File: config.mk
export PLATFORM = asap7
export DESIGN_NAME = ula_exec_ctrl_flat
export DESIGN_NICKNAME = d
export VERILOG_FILES = /design/src/rtl/ula_pkg.sv /design/src/rtl/ula_exec_ctrl_if.sv /design/src/rtl/ula_regbank.sv /design/src/rtl/ula_exec_ctrl.sv /design/src/flat_wrapper.sv
export SDC_FILE = /design/constraint.sdc
export NUM_CORES = 1
export LEC_CHECK = 0
export ABC_CLOCK_PERIOD_IN_PS = 655
export BUFFER_PORTS_ARGS = -buffer_cell BUFx2_ASAP7_75t_R
export CAP_MARGIN = 0
export CORE_ASPECT_RATIO = 1.2
export CORE_MARGIN = 0.75
export CORE_UTILIZATION = 60
export CORNER = WC
export CTS_BUF_LIST = BUFx8_ASAP7_75t_R
export DETAILED_ROUTE_END_ITERATION = 7
export GPL_TIMING_DRIVEN = 0
export PLACE_DENSITY = 0.81
export SLEW_MARGIN = 10
export SYNTH_ARGS = -nofsm -noshare
export SYNTH_HDL_FRONTEND = slang
export SYNTH_HIERARCHICAL = 1
export SYNTH_MINIMUM_KEEP_SIZE = 0
export SYNTH_SLANG_ARGS = --single-unit
File: constraint.sdc
# times in ps, capacitances in fF
create_clock -name clk -period 655 [get_ports clk]
set_clock_uncertainty 10 [all_clocks]
set_input_delay 32.75 -clock clk [delete_from_list [all_inputs] [get_ports clk]]
set_output_delay 32.75 -clock clk [all_outputs]
set_load 2 [all_outputs]
File: src/rtl/ula_pkg.sv
// ---------------------------------------------------------------------------
// ula_pkg
// Shared definitions for the ULA execution controller: ULA operation codes,
// the controller state type and small helpers for writeback and carry rules.
// ---------------------------------------------------------------------------
package ula_pkg;

    localparam logic [3:0] ULA_PASS   = 4'd0;
    localparam logic [3:0] ULA_INC    = 4'd1;
    localparam logic [3:0] ULA_ADD    = 4'd2;
    localparam logic [3:0] ULA_ADDC1  = 4'd3;
    localparam logic [3:0] ULA_ADDNOT = 4'd4;
    localparam logic [3:0] ULA_SUB    = 4'd5;
    localparam logic [3:0] ULA_DEC    = 4'd6;
    localparam logic [3:0] ULA_MUL    = 4'd7;
    localparam logic [3:0] ULA_AND    = 4'd8;
    localparam logic [3:0] ULA_OR     = 4'd9;
    localparam logic [3:0] ULA_XOR    = 4'd10;
    localparam logic [3:0] ULA_NOT    = 4'd11;
    localparam logic [3:0] ULA_SHL    = 4'd12;
    localparam logic [3:0] ULA_SHR    = 4'd13;

    typedef enum logic [1:0] {
        IDLE  = 2'd0,
        EXEC  = 2'd1,
        MULHI = 2'd2
    } state_t;

    // Codes 14 and 15 are NOPs: no register write, flags untouched.
    function automatic logic writes_back(input logic [3:0] op);
        return (op <= ULA_SHR);
    endfunction

    // Carry source depends on the operation class; shifts report the bit
    // shifted out of the operand, logic ops and pass clear it.
    function automatic logic carry_of(input logic [3:0]  op,
                                      input logic [7:0]  a,
                                      input logic [15:0] s);
        logic c;
        c = 1'b0;
        if ((op >= ULA_INC) && (op <= ULA_DEC)) c = s[8];
        else if (op == ULA_MUL)                 c = |s[15:8];
        else if (op == ULA_SHL)                 c = a[7];
        else if (op == ULA_SHR)                 c = a[0];
        return c;
    endfunction

endpackage

File: src/rtl/ula_exec_ctrl_if.sv
// ---------------------------------------------------------------------------
// ula_exec_ctrl_if
// Instruction handshake bundle between an instruction source (master) and
// the execution controller (slave).
//   instr_valid  : instruction present (master -> slave)
//   instr_ready  : controller can accept (slave -> master)
//   instr_op     : ULA operation code
//   instr_rd     : destination register, also source of operand A
//   instr_rs     : source register for operand B
//   instr_imm_en : select immediate for operand B
//   instr_imm    : immediate operand
// ---------------------------------------------------------------------------
interface ula_exec_ctrl_if;

    logic       instr_valid;
    logic       instr_ready;
    logic [3:0] instr_op;
    logic [1:0] instr_rd;
    logic [1:0] instr_rs;
    logic       instr_imm_en;
    logic [7:0] instr_imm;

    modport master (
        output instr_valid, instr_op, instr_rd, instr_rs, instr_imm_en, instr_imm,
        input  instr_ready
    );

    modport slave (
        input  instr_valid, instr_op, instr_rd, instr_rs, instr_imm_en, instr_imm,
        output instr_ready
    );

endinterface

File: src/rtl/ula_regbank.sv
// ---------------------------------------------------------------------------
// ula_regbank
// 4 x 8-bit register bank with asynchronous active-high reset.
//   clk, rst   : clock, async reset (clears all registers)
//   we/waddr/wdata : single write port, written at the rising edge
//   raddr_a/rdata_a, raddr_b/rdata_b : operand read ports (combinational)
//   raddr_dbg/rdata_dbg              : debug read port (combinational)
// ---------------------------------------------------------------------------
module ula_regbank (
    input  logic       clk,
    input  logic       rst,
    input  logic       we,
    input  logic [1:0] waddr,
    input  logic [7:0] wdata,
    input  logic [1:0] raddr_a,
    input  logic [1:0] raddr_b,
    input  logic [1:0] raddr_dbg,
    output logic [7:0] rdata_a,
    output logic [7:0] rdata_b,
    output logic [7:0] rdata_dbg
);

    logic [7:0] regs [4];

    always_ff @(posedge clk or posedge rst) begin
        if (rst) begin
            for (int i = 0; i < 4; i++) regs[i] <= 8'h00;
        end else if (we) begin
            regs[waddr] <= wdata;
        end
    end

    assign rdata_a   = regs[raddr_a];
    assign rdata_b   = regs[raddr_b];
    assign rdata_dbg = regs[raddr_dbg];

endmodule

File: src/rtl/ula_exec_ctrl.sv
// ---------------------------------------------------------------------------
// ula_exec_ctrl
// Sequencing stage upstream of the 8-bit ULA. Accepts one instruction at a
// time, fetches operands from a 4 x 8 register bank or an immediate, drives
// the ULA inputs, then writes the ULA result back and updates Z/C. Multiply
// writes its high byte to the pair register (rd ^ 1) in an extra cycle.
//   clk, rst           : clock, async active-high reset
//   instr (slave)      : instruction handshake bundle
//   alu_a/alu_b/alu_sula : registered ULA inputs
//   alu_s              : ULA output [7:0] result, [8] carry, [15:8] product high
//   flag_z, flag_c     : zero / carry flags
//   done               : one-cycle pulse after the final write edge
//   dbg_sel/dbg_data   : combinational debug read of R[dbg_sel]
//
// state | meaning
// IDLE  | ready; latch operands and op on an accepted instruction
// EXEC  | ULA evaluating; write low byte and flags at the closing edge
// MULHI | write multiply high byte to rd ^ 1
// ---------------------------------------------------------------------------
module ula_exec_ctrl
    import ula_pkg::*;
(
    input  logic                  clk,
    input  logic                  rst,
    ula_exec_ctrl_if.slave        instr,
    output logic [7:0]            alu_a,
    output logic [7:0]            alu_b,
    output logic [3:0]            alu_sula,
    input  logic [15:0]           alu_s,
    output logic                  flag_z,
    output logic                  flag_c,
    output logic                  done,
    input  logic [1:0]            dbg_sel,
    output logic [7:0]            dbg_data
);

    state_t     state;
    logic [1:0] rd_q;
    logic [7:0] hi_q;

    logic       rf_we;
    logic [1:0] rf_waddr;
    logic [7:0] rf_wdata;
    logic [7:0] rf_rdata_a;
    logic [7:0] rf_rdata_b;

    assign instr.instr_ready = (state == IDLE);

    // The bank is written at the closing edge of EXEC (low byte) and of
    // MULHI (high byte into the pair register).
    assign rf_we    = ((state == EXEC) && writes_back(alu_sula)) || (state == MULHI);
    assign rf_waddr = (state == MULHI) ? (rd_q ^ 2'b01) : rd_q;
    assign rf_wdata = (state == MULHI) ? hi_q : alu_s[7:0];

    ula_regbank u_regbank (
        .clk       (clk),
        .rst       (rst),
        .we        (rf_we),
        .waddr     (rf_waddr),
        .wdata     (rf_wdata),
        .raddr_a   (instr.instr_rd),
        .raddr_b   (instr.instr_rs),
        .raddr_dbg (dbg_sel),
        .rdata_a   (rf_rdata_a),
        .rdata_b   (rf_rdata_b),
        .rdata_dbg (dbg_data)
    );

    always_ff @(posedge clk or posedge rst) begin
        if (rst) begin
            state    <= IDLE;
            alu_a    <= 8'h00;
            alu_b    <= 8'h00;
            alu_sula <= 4'h0;
            rd_q     <= 2'd0;
            hi_q     <= 8'h00;
            flag_z   <= 1'b0;
            flag_c   <= 1'b0;
            done     <= 1'b0;
        end else begin
            done <= 1'b0;
            case (state)
                IDLE: begin
                    if (instr.instr_valid) begin
                        alu_a    <= rf_rdata_a;
                        alu_b    <= instr.instr_imm_en ? instr.instr_imm : rf_rdata_b;
                        alu_sula <= instr.instr_op;
                        rd_q     <= instr.instr_rd;
                        state    <= EXEC;
                    end
                end
                EXEC: begin
                    if (writes_back(alu_sula)) begin
                        flag_z <= (alu_s[7:0] == 8'h00);
                        flag_c <= carry_of(alu_sula, alu_a, alu_s);
                    end
                    if (alu_sula == ULA_MUL) begin
                        hi_q  <= alu_s[15:8];
                        state <= MULHI;
                    end else begin
                        done  <= 1'b1;
                        state <= IDLE;
                    end
                end
                MULHI: begin
                    done  <= 1'b1;
                    state <= IDLE;
                end
                default: state <= IDLE;
            endcase
        end
    end

endmodule

File: src/flat_wrapper.sv
// flat-port wrapper written by rule: the top's interface ports become plain ports
module ula_exec_ctrl_flat import ula_pkg::*;
  (clk, rst, alu_a, alu_b, alu_sula, alu_s, flag_z, flag_c, done, dbg_sel, dbg_data, instr_instr_valid, instr_instr_op, instr_instr_rd, instr_instr_rs, instr_instr_imm_en, instr_instr_imm, instr_instr_ready);
  ula_exec_ctrl_if instr_i ();
  input  logic clk;
  input  logic rst;
  output logic [7:0] alu_a;
  output logic [7:0] alu_b;
  output logic [3:0] alu_sula;
  input  logic [15:0] alu_s;
  output logic flag_z;
  output logic flag_c;
  output logic done;
  input  logic [1:0] dbg_sel;
  output logic [7:0] dbg_data;
  input wire logic [$bits(instr_i.instr_valid)-1:0] instr_instr_valid;
  input wire logic [$bits(instr_i.instr_op)-1:0] instr_instr_op;
  input wire logic [$bits(instr_i.instr_rd)-1:0] instr_instr_rd;
  input wire logic [$bits(instr_i.instr_rs)-1:0] instr_instr_rs;
  input wire logic [$bits(instr_i.instr_imm_en)-1:0] instr_instr_imm_en;
  input wire logic [$bits(instr_i.instr_imm)-1:0] instr_instr_imm;
  output wire logic [$bits(instr_i.instr_ready)-1:0] instr_instr_ready;
  assign instr_i.instr_valid = instr_instr_valid;
  assign instr_i.instr_op = instr_instr_op;
  assign instr_i.instr_rd = instr_instr_rd;
  assign instr_i.instr_rs = instr_instr_rs;
  assign instr_i.instr_imm_en = instr_instr_imm_en;
  assign instr_i.instr_imm = instr_instr_imm;
  assign instr_instr_ready = instr_i.instr_ready;
  ula_exec_ctrl u_core (.clk(clk), .rst(rst), .instr(instr_i), .alu_a(alu_a), .alu_b(alu_b), .alu_sula(alu_sula), .alu_s(alu_s), .flag_z(flag_z), .flag_c(flag_c), .done(done), .dbg_sel(dbg_sel), .dbg_data(dbg_data));
endmodule
==> impl_metrics.json, run 1 <==
{
  "status": "completed",
  "wl_mm": 1.33,
  "tritoncts": "done",
  "use_m2_pct": 28.1,
  "synth_area_per_cell_sq_um": 0.132,
  "post-cts-setup-buffers": 0,
  "cts_buffer_depth": 2,
  "reg2reg_depth": 8,
  "ant_nets": 0,
  "layout.nets": 669,
  "dr.pass1.iters": 3,
  "cts_resized": 0,
  "cp-start-kind": "flop",
  "r2r_end": "u_core/u_regbank/regs[22]",
  "crit_fanout": 10,
  "maxClockFrequency_mhz": 1790,
  "ys_seq_area_share_pct": 41.1,
  "crit_chain": "INVx1, NAND2x1, BUFx2, XOR2x2, BUFx6f, NAND2x2, NOR2x2, AOI21x1",
  "cp.arrival_ps": 592,
  "critPathCaptureType": "flop",
  "crit_buf_inv": 3,
  "ys_top_cells_by_area": "DFFASRHQNx1 41%, AO21x1 8.4%, OA21x2 7.9%",
  "hold_end": "u_core/alu_sula[2]",
  "top_usage_layer": "M2",
  "pwr-share-seq_pct": 40.7,
  "grt_usage_pct": 12.2,
  "route.detailed.drc": 0,
  "final_max_slew_viol_count": 0,
  "required_ps": 688,
  "final_common_cell": "BUFx2",
  "tightest_slew_ps": 153,
  "num_rows": 40,
  "peakVddDrop_mv": 2.18,
  "timing.rr.start": "u_core/state[1]",
  "io_buffers": 66,
  "relSlewSlack_pct": 52.3,
  "p_per_area_nw_per_um2": 6210,
  "final_cell_mix": "94 x BUFx2, 67 x DFFASRHQNx1, 67 x TIEHIx1",
  "hp-class": "input pin to flop",
  "wire_per_inst_um": 1.86,
  "p_int_mw": 0.305,
  "netlist_area_sq_um": 61.8,
  "multi_input_area_sq_um": 29.9,
  "yosys_warnings": 34,
  "die_w_um": 10.8,
  "post-dp-hpwl_mm": 1.03,
  "switching_power_mw": 0.166,
  "grt_max_degree": 19,
  "setup-violations-final": 0,
  "hold_violations": 0,
  "sw_frac_of_total_pct": 35.3,
  "cts.reportedPaths.clkPinSlew_ps": 23,
  "htree_levels": 3,
  "vias": 4864,
  "grt_overflow": 0,
  "die-height_um": 12.6,
  "core_area_sq_um": 99.7,
  "pwr-share-comb_pct": 42.2,
  "crit_slowest_cell": "DFFASRHQNx1",
  "hold_buffers": 17,
  "min_from": "instr_instr_valid",
  "ys_ff_latch": 67,
  "grt_util_m4_pct": 2.36,
  "fin_crit_sh_pct": 85.4,
  "total_power_mw": 0.472,
  "routed_via_density": 6.79,
  "crit_type": "flop to flop",
  "drive_gt1_share_pct": 38.7,
  "yosysUniqueCellTypes": 31,
  "rsz0062_at_grt": "false",
  "cpLargestDelayFamily": "simple AND/OR/NAND/NOR gates",
  "cts-root-buf": "BUFx8",
  "gp_congestion": 0.573,
  "slowest_delay_ps": 101,
  "start_util_pct": 62.0,
  "cts_made_buffers": 9,
  "seqCellArea_sq_um": 25.4,
  "whs_path_depth": 3,
  "ff2ff_setup_slack_ps": 96,
  "dieArea_sq_um": 136,
  "pwr-share-clk_pct": 17.1,
  "static-leakage-power_nw": 708,
  "synthCells": 469,
  "fin_crit_ps": 559,
  "grt_pass1_vias": 4548,
  "fin_setup_tns_ps": 0,
  "antenna_cells": 0,
  "dr.first_iter.drc_count": 197,
  "areaGrowthSynthToFinish_pct": 22.8,
  "io_pins": 70,
  "final.fill_count": 544,
  "grt_pass1_wl_mm": 2.11,
  "yosysTopAreaCell": "DFFASRHQNx1",
  "max_cap_violations": 0,
  "synth.top_cell.area_share_pct": 41.1,
  "grt_util_m3_pct": 24.4,
  "cts_sinks": 67,
  "clk_latency_ps": 75
}
cell usage after synthesis, drive strengths merged:
| cell type | number |
|---|---|
| NOR2 | 34 |
| OR5 | 3 |
| XOR2 | 1 |
| BUF | 29 |
| OA211 | 33 |
| NAND3 | 2 |
| NAND2 | 53 |
| AO21 | 59 |
| AND4 | 8 |
| AO32 | 1 |
| AND3 | 1 |
| DFFASRHQN | 67 |
| AND2 | 4 |
| TIEHI | 2 |
| INV | 69 |
| OR3 | 2 |
| OR2 | 16 |
| AOI22 | 1 |
| OAI21 | 2 |
| OA21 | 48 |
| AOI21 | 24 |
| OR4 | 10 |
sequential cells by signal (all words and copies together) (netlist names):
register,count
u_core/alu_b,8
u_core/flag_c,1
u_core/state,2
u_core/alu_a,8
u_core/alu_sula,4
u_core/hi_q,8
u_core/u_regbank/regs,32
u_core/rd_q,2
u_core/flag_z,1
u_core/done,1
how the worst max path moves through the flow:
stage	startpoint	end	slack, ps	cells after the start
after global routing	u_core/state[1]	u_core/u_regbank/regs[22]	68	8
after CTS	u_core/state[1]	u_core/u_regbank/regs[16]	100	8
after floorplan	u_core/state[1]	u_core/u_regbank/regs[10]	148	8
after global placement	u_core/state[1]	u_core/u_regbank/regs[23]	109	8
final	u_core/state[1]	u_core/u_regbank/regs[22]	96	8
after detailed placement	u_core/state[1]	u_core/u_regbank/regs[16]	101	8
kinds of logic (layout without fill, tap and decap cells):
family / count (synthesis) / in the layout / share of synthesized area, %
buffers and inverters: 98 / 200 / 10.3
other: 2 / 67 / 0.142
AO/OA/AOI/OAI: 168 / 168 / 27.8
AND/OR/NAND/NOR: 133 / 133 / 20.3
flip-flops: 67 / 67 / 41.1
XOR/XNOR: 1 / 1 / 0.259
worst register-to-register path, stage by stage (launching register included):
cell,delay (ps)
DFFASRHQNx1,101
INVx1,33
NAND2x1,83
BUFx2,80
XOR2x2,63
BUFx6f,42
NAND2x2,39
NOR2x2,50
AOI21x1,26
per-stage QoR:
step	area (sq um)	hold slack, ps	cells	setup WS, ps	util [%]
2_1_floorplan	64.6	37.6	534	148	-
3_3_place_gp	71.8	63.2	680	109	72.0
3_5_place_dp	72.4	41.3	683	101	72.6
4_1_cts	75.9	1.63	716	100	76.1
5_1_grt	75.9	0.633	716	67.7	76.1
6_report	75.9	2.45	716	95.7	76.1
final cells by class:
class | count | area share, %
tie cells | 67 | 3.86
clock inverters | 5 | 0.442
multi-input cells | 302 | 39.4
plain buffers | 29 | 4.32
well taps | 80 | 3.07
flip-flops and latches | 67 | 33.5
inverters | 69 | 4.13
clock buffers | 11 | 2.54
repair buffers | 86 | 8.74
power by group through the flow:
stage / clock (mW) / combinational [mW] / sequential (mW)
after detailed placement: 0 / 0.196 / 0.193
after CTS: 0.0811 / 0.198 / 0.192
final: 0.0805 / 0.199 / 0.192
after global placement: 0 / 0.192 / 0.193
after floorplan: 0 / 0.159 / 0.185
after global routing: 0.0844 / 0.208 / 0.194
layer usage:
metal / part of all wire [%] / routed length (um)
M3: 50 / 668
M2: 33 / 435
M4: 12 / 154
M7: 0 / 0
M5: 5.6 / 75
M6: 0 / 0
No activity file was read; power rests on OpenSTA's default activity.
==> run 2, diff against run 1 <==
--- a/config.mk
+++ b/config.mk
@@ -9,7 +9,7 @@
 export BUFFER_PORTS_ARGS = -buffer_cell BUFx2_ASAP7_75t_R
 export CAP_MARGIN = 0
 export CORE_ASPECT_RATIO = 1.2
-export CORE_MARGIN = 0.75
+export CORE_MARGIN = 1
 export CORE_UTILIZATION = 60
 export CORNER = WC
 export CTS_BUF_LIST = BUFx8_ASAP7_75t_R
==> run 2 against run 1 <==
Effect of this change: utilization decreased by 0.56 points; wire length increased by 0.90%; sequential cell count unchanged; non-clock buffer count decreased by 3; clock power decreased by 7.3%; die area increased by 8.8%; register-to-register slack about the same; worst hold slack improved by 0.29 ps; sequential power about the same; worst setup slack improved by 0.17 ps; cell area decreased by 0.73%; critical path type unchanged.
==> impl_metrics.json, run 2 (synthesis results as in run 1) <==
{
  "areaGrowthSynthToFinish_pct": 21.9,
  "cts_buffer_depth": 2,
  "setup-violations-final": 0,
  "final.fill_count": 549,
  "top_register": "u_core/u_regbank/regs",
  "grt_usage_pct": 11.3,
  "routed_via_density": 6.82,
  "clk_latency_ps": 74,
  "static-leakage-power_nw": 698,
  "final_common_cell": "BUFx2",
  "final_cells": 711,
  "wl_m4_um": 137,
  "grt_overflow": 0,
  "core_area_sq_um": 99.7,
  "cts-root-buf": "BUFx8",
  "crit_type": "flop to flop",
  "final_cell_mix": "92 x BUFx2, 67 x DFFASRHQNx1, 67 x TIEHIx1",
  "crit_chain": "INVx1, NAND2x1, BUFx2, XOR2x2, BUFx6f, NAND2x2, NOR2x2, AOI21x1",
  "crit_slowest_cell": "DFFASRHQNx1",
  "place_inst": 682,
  "layout.nets": 666,
  "status": "completed",
  "maxClockFrequency_mhz": 1790,
  "gp_congestion": 0.564,
  "fin_crit_ps": 559,
  "drive_gt1_share_pct": 38.0,
  "crit_fanout": 10,
  "ant_nets": 0,
  "final_max_slew_viol_count": 0,
  "wl_mm": 1.35,
  "max_cap_violations": 0,
  "p_per_area_nw_per_um2": 6180,
  "dr.pass1.iters": 4,
  "hold_violations": 0,
  "largest_reg_flops": 32,
  "route.detailed.drc": 0,
  "antenna_cells": 0,
  "crit_buf_inv": 3,
  "rsz0062_at_grt": "false",
  "critPathCaptureType": "flop",
  "cpLargestDelayFamily": "simple AND/OR/NAND/NOR gates",
  "io_buffers": 66,
  "fin_setup_tns_ps": 0,
  "fin_crit_sh_pct": 85.4,
  "relSlewSlack_pct": 53.2,
  "cts.reportedPaths.clkPinSlew_ps": 22,
  "grt_pass1_wl_mm": 2.15,
  "cp-start-kind": "flop",
  "tritoncts": "done",
  "grt_max_degree": 21,
  "start_util_pct": 62.0,
  "peakVddDrop_mv": 2.19,
  "io_pins": 70,
  "cts_resized": 0,
  "hp-class": "input pin to asynchronous set/reset pin",
  "wl_m3_um": 700,
  "die-height_um": 13.1,
  "grt_pass1_vias": 4458,
  "vias": 4849,
  "tightest_slew_ps": 150,
  "cts_sinks": 67,
  "slowest_delay_ps": 101,
  "dr.first_iter.drc_count": 145,
  "cp.arrival_ps": 590,
  "num_rows": 40,
  "wire_per_inst_um": 1.89,
  "htree_levels": 3,
  "required_ps": 686,
  "cts_made_buffers": 9,
  "wl_m2_um": 443,
  "dieArea_sq_um": 148,
  "post-dp-hpwl_mm": 1.07,
  "die_w_um": 11.3
}
run 2: through the flow:
| step | instance area (sq um) | hold slack [ps] | total power [mW] | util, % | setup slack (ps) |
|---|---|---|---|---|---|
| final | 75.3 | 2.73 | 0.466 | 75.6 | 95.9 |
| after global routing | 75.3 | 1.40 | 0.480 | 75.6 | 74.4 |
| after CTS | 75.3 | 2.06 | 0.465 | 75.6 | 99.2 |
| after detailed placement | 72.3 | 60.8 | 0.390 | 72.5 | 103 |
| after global placement | 71.8 | 63.7 | 0.386 | 72.0 | 108 |
| after floorplan | 64.6 | 37.6 | 0.344 | - | 148 |
run 2: path summary, 6_finish.rpt:
path,startpoint,endpoint,slack (ps),cells past startpoint
min in group clk,instr_instr_valid,u_core/alu_sula[1],3,3
min reg2reg,u_core/alu_b[0],u_core/alu_b[0],75,1
max,u_core/state[1],u_core/u_regbank/regs[19],96,8
max in group asynchronous,rst,u_core/alu_b[0],521,4
min,rst,u_core/u_regbank/regs[3],3,3
max reg2reg,u_core/state[1],u_core/u_regbank/regs[19],96,8
run 2: final cells by class:
class / count / area, sq um / area share, %
Sequential cell: 67 / 25.4 / 33.7
Multi-Input combinational cell: 302 / 29.9 / 39.7
Buffer: 29 / 3.28 / 4.35
Clock inverter: 4 / 0.248 / 0.329
Clock buffer: 10 / 1.75 / 2.32
Tap cell: 80 / 2.33 / 3.10
Timing Repair Buffer: 83 / 6.34 / 8.42
Inverter: 69 / 3.13 / 4.16
Tie cell: 67 / 2.93 / 3.89
run 2: timing repair:
item / 4_1_cts / 5_1_grt
setup buffers: 0 / 0
hold buffers: 15 / 0
setup endpoints to repair: 0 / 0
hold endpoints to repair: 44 / 0
run 2: tightest hold or removal path, cell delays in order:
cell	delay (ps)
BUFx2	23
BUFx2	31
INVx2	45
run 2: where the power goes:
group | internal [mW] | switching, mW | total [mW]
Sequential | 0.152 | 0.0399 | 0.192
Combinational | 0.106 | 0.0927 | 0.199
Clock | 0.0419 | 0.0326 | 0.0746
run 2: layer usage:
metal	up-vias	GRT usage [%]	share of wire [%]
M1	1812	-	-
M2	2592	24.9	33
M3	373	23.8	52
M4	72	2.24	10
M5	0	4.21	4.7
M6	0	0	0
M7	-	0	0
==> run 3, diff against run 2 <==
--- a/config.mk
+++ b/config.mk
@@ -10,12 +10,12 @@
 export CAP_MARGIN = 0
 export CORE_ASPECT_RATIO = 1.2
 export CORE_MARGIN = 1
-export CORE_UTILIZATION = 60
+export CORE_UTILIZATION = 58
 export CORNER = WC
-export CTS_BUF_LIST = BUFx8_ASAP7_75t_R
+export CTS_BUF_LIST = BUFx16f_ASAP7_75t_R
 export DETAILED_ROUTE_END_ITERATION = 7
 export GPL_TIMING_DRIVEN = 0
-export PLACE_DENSITY = 0.81
+export PLACE_DENSITY = 0.79
 export SLEW_MARGIN = 10
 export SYNTH_ARGS = -nofsm -noshare
 export SYNTH_HDL_FRONTEND = slang
==> run 3 against run 2 <==
Effect of this change: largest cell class unchanged; worst setup slack got worse by 0.78 ps; power increased by 10%; global-route usage down 0.11 points; first-iteration DRC count up 26%; cell count rose by 0.42%; combinational power hardly changed; sequential power hardly changed; critical path type unchanged; wire length rose by 2.2%; clock power up 62%; worst hold slack improved by 4.1 ps; maximum frequency fell by 0.14%; die area increased by 2.9%.
==> impl_metrics.json, run 3 (synthesis results as in run 1) <==
{
  "post-dp-hpwl_mm": 1.04,
  "place_area_sq_um": 72.3,
  "hold_buffers": 14,
  "cts_buffer_depth": 2,
  "clk_latency_ps": 65,
  "relSlewSlack_pct": 51.8,
  "post-cts-setup-buffers": 0,
  "peakVddDrop_mv": 2.74,
  "num_rows": 41,
  "fin_ws_ps": 95.1,
  "final_max_slew_viol_count": 0,
  "areaGrowthSynthToFinish_pct": 24.3,
  "hold_violations": 0,
  "grt_usage_pct": 11.2,
  "fin_crit_ps": 560,
  "wl_mm": 1.38,
  "gp_congestion": 0.552,
  "antenna_cells": 0,
  "top_register": "u_core/u_regbank/regs",
  "hp-class": "input pin to flop",
  "grt_max_degree": 20,
  "start_util_pct": 59.4,
  "htree_levels": 3,
  "crit_type": "flop to flop",
  "cts_sinks": 67,
  "core_area_sq_um": 104,
  "grt_pass1_vias": 4422,
  "critPathCaptureType": "flop",
  "p_per_area_nw_per_um2": 6680,
  "max_cap_violations": 0,
  "wire_per_inst_um": 1.93,
  "fin_setup_tns_ps": 0,
  "die_w_um": 11.4,
  "static-leakage-power_nw": 734,
  "status": "completed",
  "fin_hold_ws_ps": 6.85,
  "rsz0062_at_grt": "false",
  "io_pins": 70,
  "route.detailed.drc": 0,
  "place_ws_ps": 102,
  "die-height_um": 13.3,
  "cp-start-kind": "flop",
  "tightest_slew_ps": 154,
  "maxClockFrequency_mhz": 1790,
  "crit_fanout": 10,
  "cp.arrival_ps": 579,
  "cts-root-buf": "BUFx16f",
  "final_cell_area_sq_um": 76.8,
  "grt_overflow": 0,
  "vias": 4837,
  "drive_gt1_share_pct": 38.4,
  "ant_nets": 0,
  "cts.reportedPaths.clkPinSlew_ps": 16,
  "tritoncts": "done",
  "fin_crit_sh_pct": 85.5,
  "wl_m2_um": 448,
  "cts_resized": 0,
  "largest_reg_flops": 32,
  "setup-violations-final": 0,
  "routed_via_density": 6.77,
  "io_buffers": 66,
  "final_util_pct": 73.8,
  "grt_pass1_wl_mm": 2.16,
  "final_common_cell": "BUFx2",
  "dieArea_sq_um": 152,
  "wl_m3_um": 704,
  "dr.pass1.iters": 4,
  "wl_m4_um": 143,
  "cts_made_buffers": 9,
  "layout.nets": 665,
  "required_ps": 674,
  "final_cell_mix": "91 x BUFx2, 67 x DFFASRHQNx1, 67 x TIEHIx1",
  "dr.first_iter.drc_count": 182
}
[run 3: changes by cell type in the layout (fill, tap and decap cells not counted), sizes merged]
cell and change:
BUF -2, INV +3
[run 3: per-layer routing]
metal	share of wire [%]	up-vias	GRT usage, %
M7	0	-	0
M3	51	416	23.4
M5	5.7	0	5.30
M2	33	2524	24.0
M4	10	84	2.17
M6	0	0	0
M1	-	1813	-
[run 3: worst paths after layout]
| check | from | endpoint | slack, ps | cells after the start |
|---|---|---|---|---|
| worst max register to register | u_core/state[1] | u_core/u_regbank/regs[17] | 95 | 8 |
| worst min-delay path | instr_instr_rd[1] | u_core/rd_q[1] | 7 | 2 |
| worst max-delay path | u_core/state[1] | u_core/u_regbank/regs[17] | 95 | 8 |
| worst min register to register | u_core/alu_b[4] | u_core/alu_b[4] | 73 | 1 |
| max in group asynchronous | rst | u_core/alu_b[1] | 508 | 4 |
| min in group asynchronous | rst | u_core/u_regbank/regs[2] | 12 | 3 |
[run 3: power breakdown]
part,internal (mW),switching (mW)
logic,0.106,0.0926
clock network,0.0770,0.0436
registers,0.152,0.0405
total,0.335,0.177
[run 3: cell type report]
| cell class | instances | area, sq um |
|---|---|---|
| Multi-Input combinational cell | 302 | 29.9 |
| Timing Repair Buffer | 82 | 6.30 |
| Buffer | 29 | 3.28 |
| Clock inverter | 7 | 0.539 |
| Clock buffer | 9 | 2.89 |
| Fill cell | 563 | 27.2 |
| Tap cell | 82 | 2.39 |
| Tie cell | 67 | 2.93 |
| Sequential cell | 67 | 25.4 |
| Inverter | 69 | 3.13 |
[run 3: worst max-delay path, stage by stage (launching register included)]
cell	delay [ps]
DFFASRHQNx1	98
INVx1	32
NAND2x1	83
BUFx2	80
XOR2x2	63
BUFx6f	41
NAND2x2	38
NOR2x2	48
AOI21x1	26
[run 3: metrics by stage]
| step | instances | power (mW) |
|---|---|---|
| after detailed placement | 684 | 0.390 |
| after CTS | 714 | 0.512 |
| after global routing | 714 | 0.528 |
| final | 714 | 0.513 |
| after floorplan | 534 | 0.344 |
| after global placement | 682 | 0.387 |
